`src/rtl/fwd_pkg.sv`:
```
// Shared types and helpers for the forwarding scoreboard.
package fwd_pkg;
  // Storage is sized for the widest supported build. Narrower builds
  // zero-extend into it, so every compare can run at full width.
  localparam int MAX_REG_W = 8;
  localparam int MAX_SRC   = 4;

  // Select value meaning "use the register-file operand"
  localparam int SEL_NONE = 0;

  typedef struct packed {
    logic                               valid;
    logic                               rw;
    logic                               load;
    logic [MAX_REG_W-1:0]               rd;
    logic [MAX_SRC-1:0][MAX_REG_W-1:0]  rs;
  } stage_t;

  // The oldest stage gets select 1 and younger stages get larger values,
  // so the mux encoding is independent of where EX sits.
  function automatic int sel_enc(input int depth, input int k);
    return depth + 1 - k;
  endfunction
endpackage

```
`src/rtl/fwd_match.sv`:
```
// Priority compare of one stage-1 source against stages 2..DEPTH.
module fwd_match
  import fwd_pkg::*;
#(
  parameter int DEPTH = 3,
  parameter int SEL_W = 2
) (
  input  logic                                 i_en,
  input  logic [MAX_REG_W-1:0]                 i_src,
  // bit j describes stage j+2; a set bit already implies valid, rw, rd!=0
  input  logic [DEPTH-2:0]                     i_prod,
  input  logic [DEPTH-2:0][MAX_REG_W-1:0]      i_rd,
  output logic [SEL_W-1:0]                     o_sel
);
  // Scan oldest to youngest so the youngest match is the one left standing.
  always_comb begin
    o_sel = SEL_W'(SEL_NONE);
    for (int j = DEPTH - 2; j >= 0; j--) begin
      if (i_en && i_prod[j] && (i_rd[j] == i_src))
        o_sel = SEL_W'(sel_enc(DEPTH, j + 2));
    end
  end
endmodule

```
`src/rtl/fwd_scoreboard.sv`:
```
// Pipeline scoreboard: tracks in-flight writers, selects forwarding
// sources for the EX instruction and raises load-use stalls for ID.
module fwd_scoreboard
  import fwd_pkg::*;
#(
  parameter int REG_W      = 5,
  parameter int NUM_SRC    = 2,
  parameter int DEPTH      = 3,
  parameter int LOAD_STAGE = 3,
  localparam int SEL_W     = $clog2(DEPTH + 1)
) (
  input  logic                      clk_i,
  input  logic                      rst_i,
  input  logic                      id_valid_i,
  input  logic [NUM_SRC*REG_W-1:0]  id_rs_i,
  input  logic [REG_W-1:0]          id_rd_i,
  input  logic                      id_rw_i,
  input  logic                      id_load_i,
  input  logic                      flush_i,
  output logic [NUM_SRC*SEL_W-1:0]  fwd_sel_o,
  output logic                      stall_o,
  output logic [15:0]               stall_cnt_o
);
  stage_t                              r_stg [1:DEPTH];
  logic [15:0]                         r_cnt;
  stage_t                              w_nxt;
  logic [MAX_SRC-1:0][MAX_REG_W-1:0]   w_src;
  logic                                w_hz;
  logic [DEPTH-2:0]                    w_prod;
  logic [DEPTH-2:0][MAX_REG_W-1:0]     w_rd;
  logic [NUM_SRC-1:0][SEL_W-1:0]       w_sel;

  // Zero-extend the ID source addresses into full-width slots.
  always_comb begin
    w_src = '0;
    for (int s = 0; s < NUM_SRC; s++)
      w_src[s] = MAX_REG_W'(id_rs_i[s*REG_W +: REG_W]);
  end

  // Load-use hazard: a load still too young to forward its data.
  // With LOAD_STAGE=2 the loop is empty and the stall tie-off is 0.
  always_comb begin
    w_hz = 1'b0;
    for (int k = 1; k <= LOAD_STAGE - 2; k++)
      for (int s = 0; s < NUM_SRC; s++)
        if (r_stg[k].valid && r_stg[k].rw && r_stg[k].load &&
            (r_stg[k].rd != '0) && (r_stg[k].rd == w_src[s]))
          w_hz = 1'b1;
    stall_o = id_valid_i & ~flush_i & w_hz;
  end

  // Next stage-1 entry; stall and flush both inject a bubble.
  always_comb begin
    w_nxt       = '0;
    w_nxt.valid = id_valid_i & ~stall_o & ~flush_i;
    w_nxt.rw    = id_rw_i;
    w_nxt.load  = id_load_i;
    w_nxt.rd    = MAX_REG_W'(id_rd_i);
    w_nxt.rs    = w_src;
  end

  // Stage shift register; the WB entry simply falls off the end.
  always_ff @(posedge clk_i or negedge rst_i) begin
    if (!rst_i) begin
      for (int k = 1; k <= DEPTH; k++) r_stg[k] <= '0;
    end else begin
      r_stg[1] <= w_nxt;
      for (int k = 2; k <= DEPTH; k++) r_stg[k] <= r_stg[k-1];
    end
  end

  // Saturating stall-cycle counter.
  always_ff @(posedge clk_i or negedge rst_i) begin
    if (!rst_i)                          r_cnt <= '0;
    else if (stall_o && r_cnt != 16'hFFFF) r_cnt <= r_cnt + 16'd1;
  end

  assign stall_cnt_o = r_cnt;

  // Writer summary for stages 2..DEPTH, shared by all source matchers.
  always_comb begin
    for (int j = 0; j <= DEPTH - 2; j++) begin
      w_prod[j] = r_stg[j+2].valid & r_stg[j+2].rw & (r_stg[j+2].rd != '0);
      w_rd[j]   = r_stg[j+2].rd;
    end
  end

  for (genvar s = 0; s < NUM_SRC; s++) begin : g_src
    fwd_match #(.DEPTH(DEPTH), .SEL_W(SEL_W)) u_match (
      .i_en   (r_stg[1].valid),
      .i_src  (r_stg[1].rs[s]),
      .i_prod (w_prod),
      .i_rd   (w_rd),
      .o_sel  (w_sel[s])
    );
  end

  assign fwd_sel_o = w_sel;
endmodule
```
`config.mk`:
```
export PLATFORM = ihp-sg13g2
export DESIGN_NAME = fwd_scoreboard
export DESIGN_NICKNAME = d
export VERILOG_FILES = /design/src/rtl/fwd_pkg.sv /design/src/rtl/fwd_match.sv /design/src/rtl/fwd_scoreboard.sv
export SDC_FILE = /design/constraint.sdc
export NUM_CORES = 1
export LEC_CHECK = 0
export ABC_AREA = 1
export BUFFER_PORTS_ARGS = -buffer_cell sg13g2_buf_2
export CELL_PAD_IN_SITES_DETAIL_PLACEMENT = 1
export CELL_PAD_IN_SITES_GLOBAL_PLACEMENT = 2
export CORE_ASPECT_RATIO = 1.2
export CORE_MARGIN = 20
export CORE_UTILIZATION = 40
export DETAILED_ROUTE_END_ITERATION = 8
export PLACE_DENSITY = 0.83
export SLEW_MARGIN = 20
export SYNTH_ARGS = -nofsm -noshare
export SYNTH_HDL_FRONTEND = slang
export SYNTH_SLANG_ARGS = --single-unit
```
`constraint.sdc`:
```
create_clock -name clk_i -period 2.6 [get_ports clk_i]
set_clock_uncertainty 0.1 [all_clocks]
set_input_delay 0.26 -clock clk_i [delete_from_list [all_inputs] [get_ports clk_i]]
set_output_delay 0.26 -clock clk_i [all_outputs]
set_load 0.01 [all_outputs]
```
==> metrics.txt <==
synthesized flop and latch total 48; status finished, final reports clean; PnR worst setup slack 597 ps; Reg2Reg Setup Slack 600 ps; routed len/inst 24.9 um; share of layout cells above drive strength 1 0.227; Tcrit/Tclk final 0.771; wire length on Metal3 2540 um; CTS sink count 48; CTS tree done; slew margin rel. 0.883; RSZ-0062 raised after global routing no; I/O Pins 42; 1st-iter DRT viols 34; Post-route DRC 0; worst skew pair latency 230 ps; total wire length 6790 um; clk buf depth 2; cells after synthesis around 210; vias per cell between 5 and 6; Synth cell types 19; Final ANT Viol Nets 0; max-fanout violation count 0; Metal2 WL 4180 um; IR drop worst, VDD 1.67 mV; clk slew on worst S/H paths 50 ps; Post-CTS Resized 0; Worst Path Required approximately 2600 ps; pre-CTS WS 596 ps; GP Congestion 0.524; Leakage 287 nW; Fin Hold WS 27.5 ps; crit path DAT 2010 ps; mapped cell area 0.00392 sq mm; final core utilization 0.497; design area 0.00457 sq mm; Cells after DPL 258; Worst Setup End Kind flop; vias in the first global route ~1500; first-pass iteration count of the detailed router 4; clk root buf buf_4; crit path time final roughly 2000 ps; Seq/Total Area, Yosys 0.599; first-pass GRT wire length 10400 um; initial core utilization 0.426; # diodes 0; Multi-input gate area 0.00145 sq mm; worst-margin pin slew 294 ps; Fin. Hold Viols 0; final setup fails 0; total number of vias 1488; die height 148 um; # hold bufs at CTS 0; Layout area overhead 16.6%; CORE AREA around 0.0092 sq mm; startpoint types flop; # port buffers 41; ys flop type dfrbpq_1; pwr dens around 300 mW/mm^2; setup bufs post-CTS 0; yosys warns 1; fmax 0.499 GHz; Syn Area/Cell 18.9 sq um; Placed Area 0.00435 sq mm; Inserted Clock Buffers 9; die width about 130 um; fill count 620; Tap Count 0; largest net degree at the start of global routing 9; Syn Nets approximately 230; max-cap violations 0; Die Area 0.0194 sq mm; initial antenna violation count 0; worst-path maximum fanout 8; Nets 296; HP Class primary input to flop; GRT overflow 0; H-tree lvl count 3; hpwl dp between 5000 and 6000 um; critical path class flop to flop; Final Max Tran Viols 0; fin cells 273; Site Rows 27; Overall Global Routing Usage 0.0504; DR WL Metal4 68 um; Seq. cell area around 0.0024 sq mm; Total Power about 1.3 mW; setup_tns 0 ps
==> worst max-delay path, stage by stage, from the launching register on <==
cell and delay (ps):
dfrbpq_1 230, nand2_2 100, nor3_2 150, nand4_1 220, nor3_2 140, nand3_1 160
nor3_2 140, nand3_1 300, buf_1 210, nand2_1 60, nand2_1 50, nand2_1 40
==> final timing paths <==
check	cells after the start	end	startpoint
max in group asynchronous	3	r_stg[126]$_DFF_PN0_	rst_i
setup / recovery	11	stall_cnt_o[9]$_DFFE_PN0P_	stall_cnt_o[0]$_DFFE_PN0P_
setup reg to reg	11	stall_cnt_o[9]$_DFFE_PN0P_	stall_cnt_o[0]$_DFFE_PN0P_
hold / removal	1	r_stg[118]$_DFF_PN0_	id_rd_i[0]
hold reg to reg	0	r_stg[41]$_DFF_PN0_	r_stg[84]$_DFF_PN0_
min in group asynchronous	1	stall_cnt_o[12]$_DFFE_PN0P_	rst_i
==> sequential cells by signal (all words and copies together) (netlist names) <==
signal	flops
stall_cnt_o	16
r_stg	32
==> synthesized netlist by cell type, types with 2 or more instances <==
cell | number | area share
xnor2_1 | 22 | 0.081
nor3_2 | 4 | 0.017
nand3_1 | 22 | 0.051
a21oi_1 | 2 | 0.0046
and2_1 | 4 | 0.0093
nand2_2 | 8 | 0.022
buf_4 | 2 | 0.0074
nor3_1 | 7 | 0.016
o21ai_1 | 3 | 0.0069
nor2_1 | 8 | 0.015
dfrbpq_1 | 48 | 0.60
nand4_1 | 5 | 0.014
xor2_1 | 12 | 0.044
inv_1 | 15 | 0.021
nor2b_1 | 6 | 0.014
nor4_1 | 2 | 0.0056
nand2_1 | 36 | 0.067
==> power by group <==
part           internal [mW]  total (mW)  switching, mW
clock network          0.127       0.273          0.146
logic                 0.0326      0.0603         0.0276
registers               1.00        1.02         0.0142
total                   1.16        1.35          0.188
==> final cells by class <==
type                    instances  area share
inverters                      15      0.0179
repair buffers                 59       0.122
multi-input cells             142       0.318
flip-flops and latches         48       0.514
clock buffers                   9      0.0286
==> layer usage <==
layer	global-route usage	share of wire	vias up
Metal2	0.142	0.62	628
Metal3	0.0698	0.37	12
Metal5	0	0	-
Metal1	-	-	848
Metal4	0	0.010	0
==> cells in the final DEF, fill, tap and decap left out <==
cell type,synthesis,routed
dlygate4sd3_1,0,6
buf_4,2,9
nor3_2,4,4
nor2b_1,6,6
inv_1,15,15
nor4_1,2,2
nor3_1,7,7
buf_1,1,12
and2_1,4,4
nand2_1,36,36
nand3b_1,1,1
o21ai_1,3,3
xnor2_1,22,22
xor2_1,12,12
dfrbpq_1,48,48
buf_2,0,41
nand2_2,8,8
nor2_1,8,8
nand3_1,22,22
nand4_1,5,5
a21oi_1,2,2
==> cells by family (layout without fill, tap and decap cells) <==
group                     count (synthesis)  in the layout  synth area share
xor gates and xnor gates                 34             34             0.126
and+or+nand+nor                         103            103             0.233
DFF                                      48             48             0.599
buffers and inverters                    18             83            0.0301
AOI/OAI and AO/OA                         5              5            0.0116
Note: power is estimated with default switching activity, not from simulation.
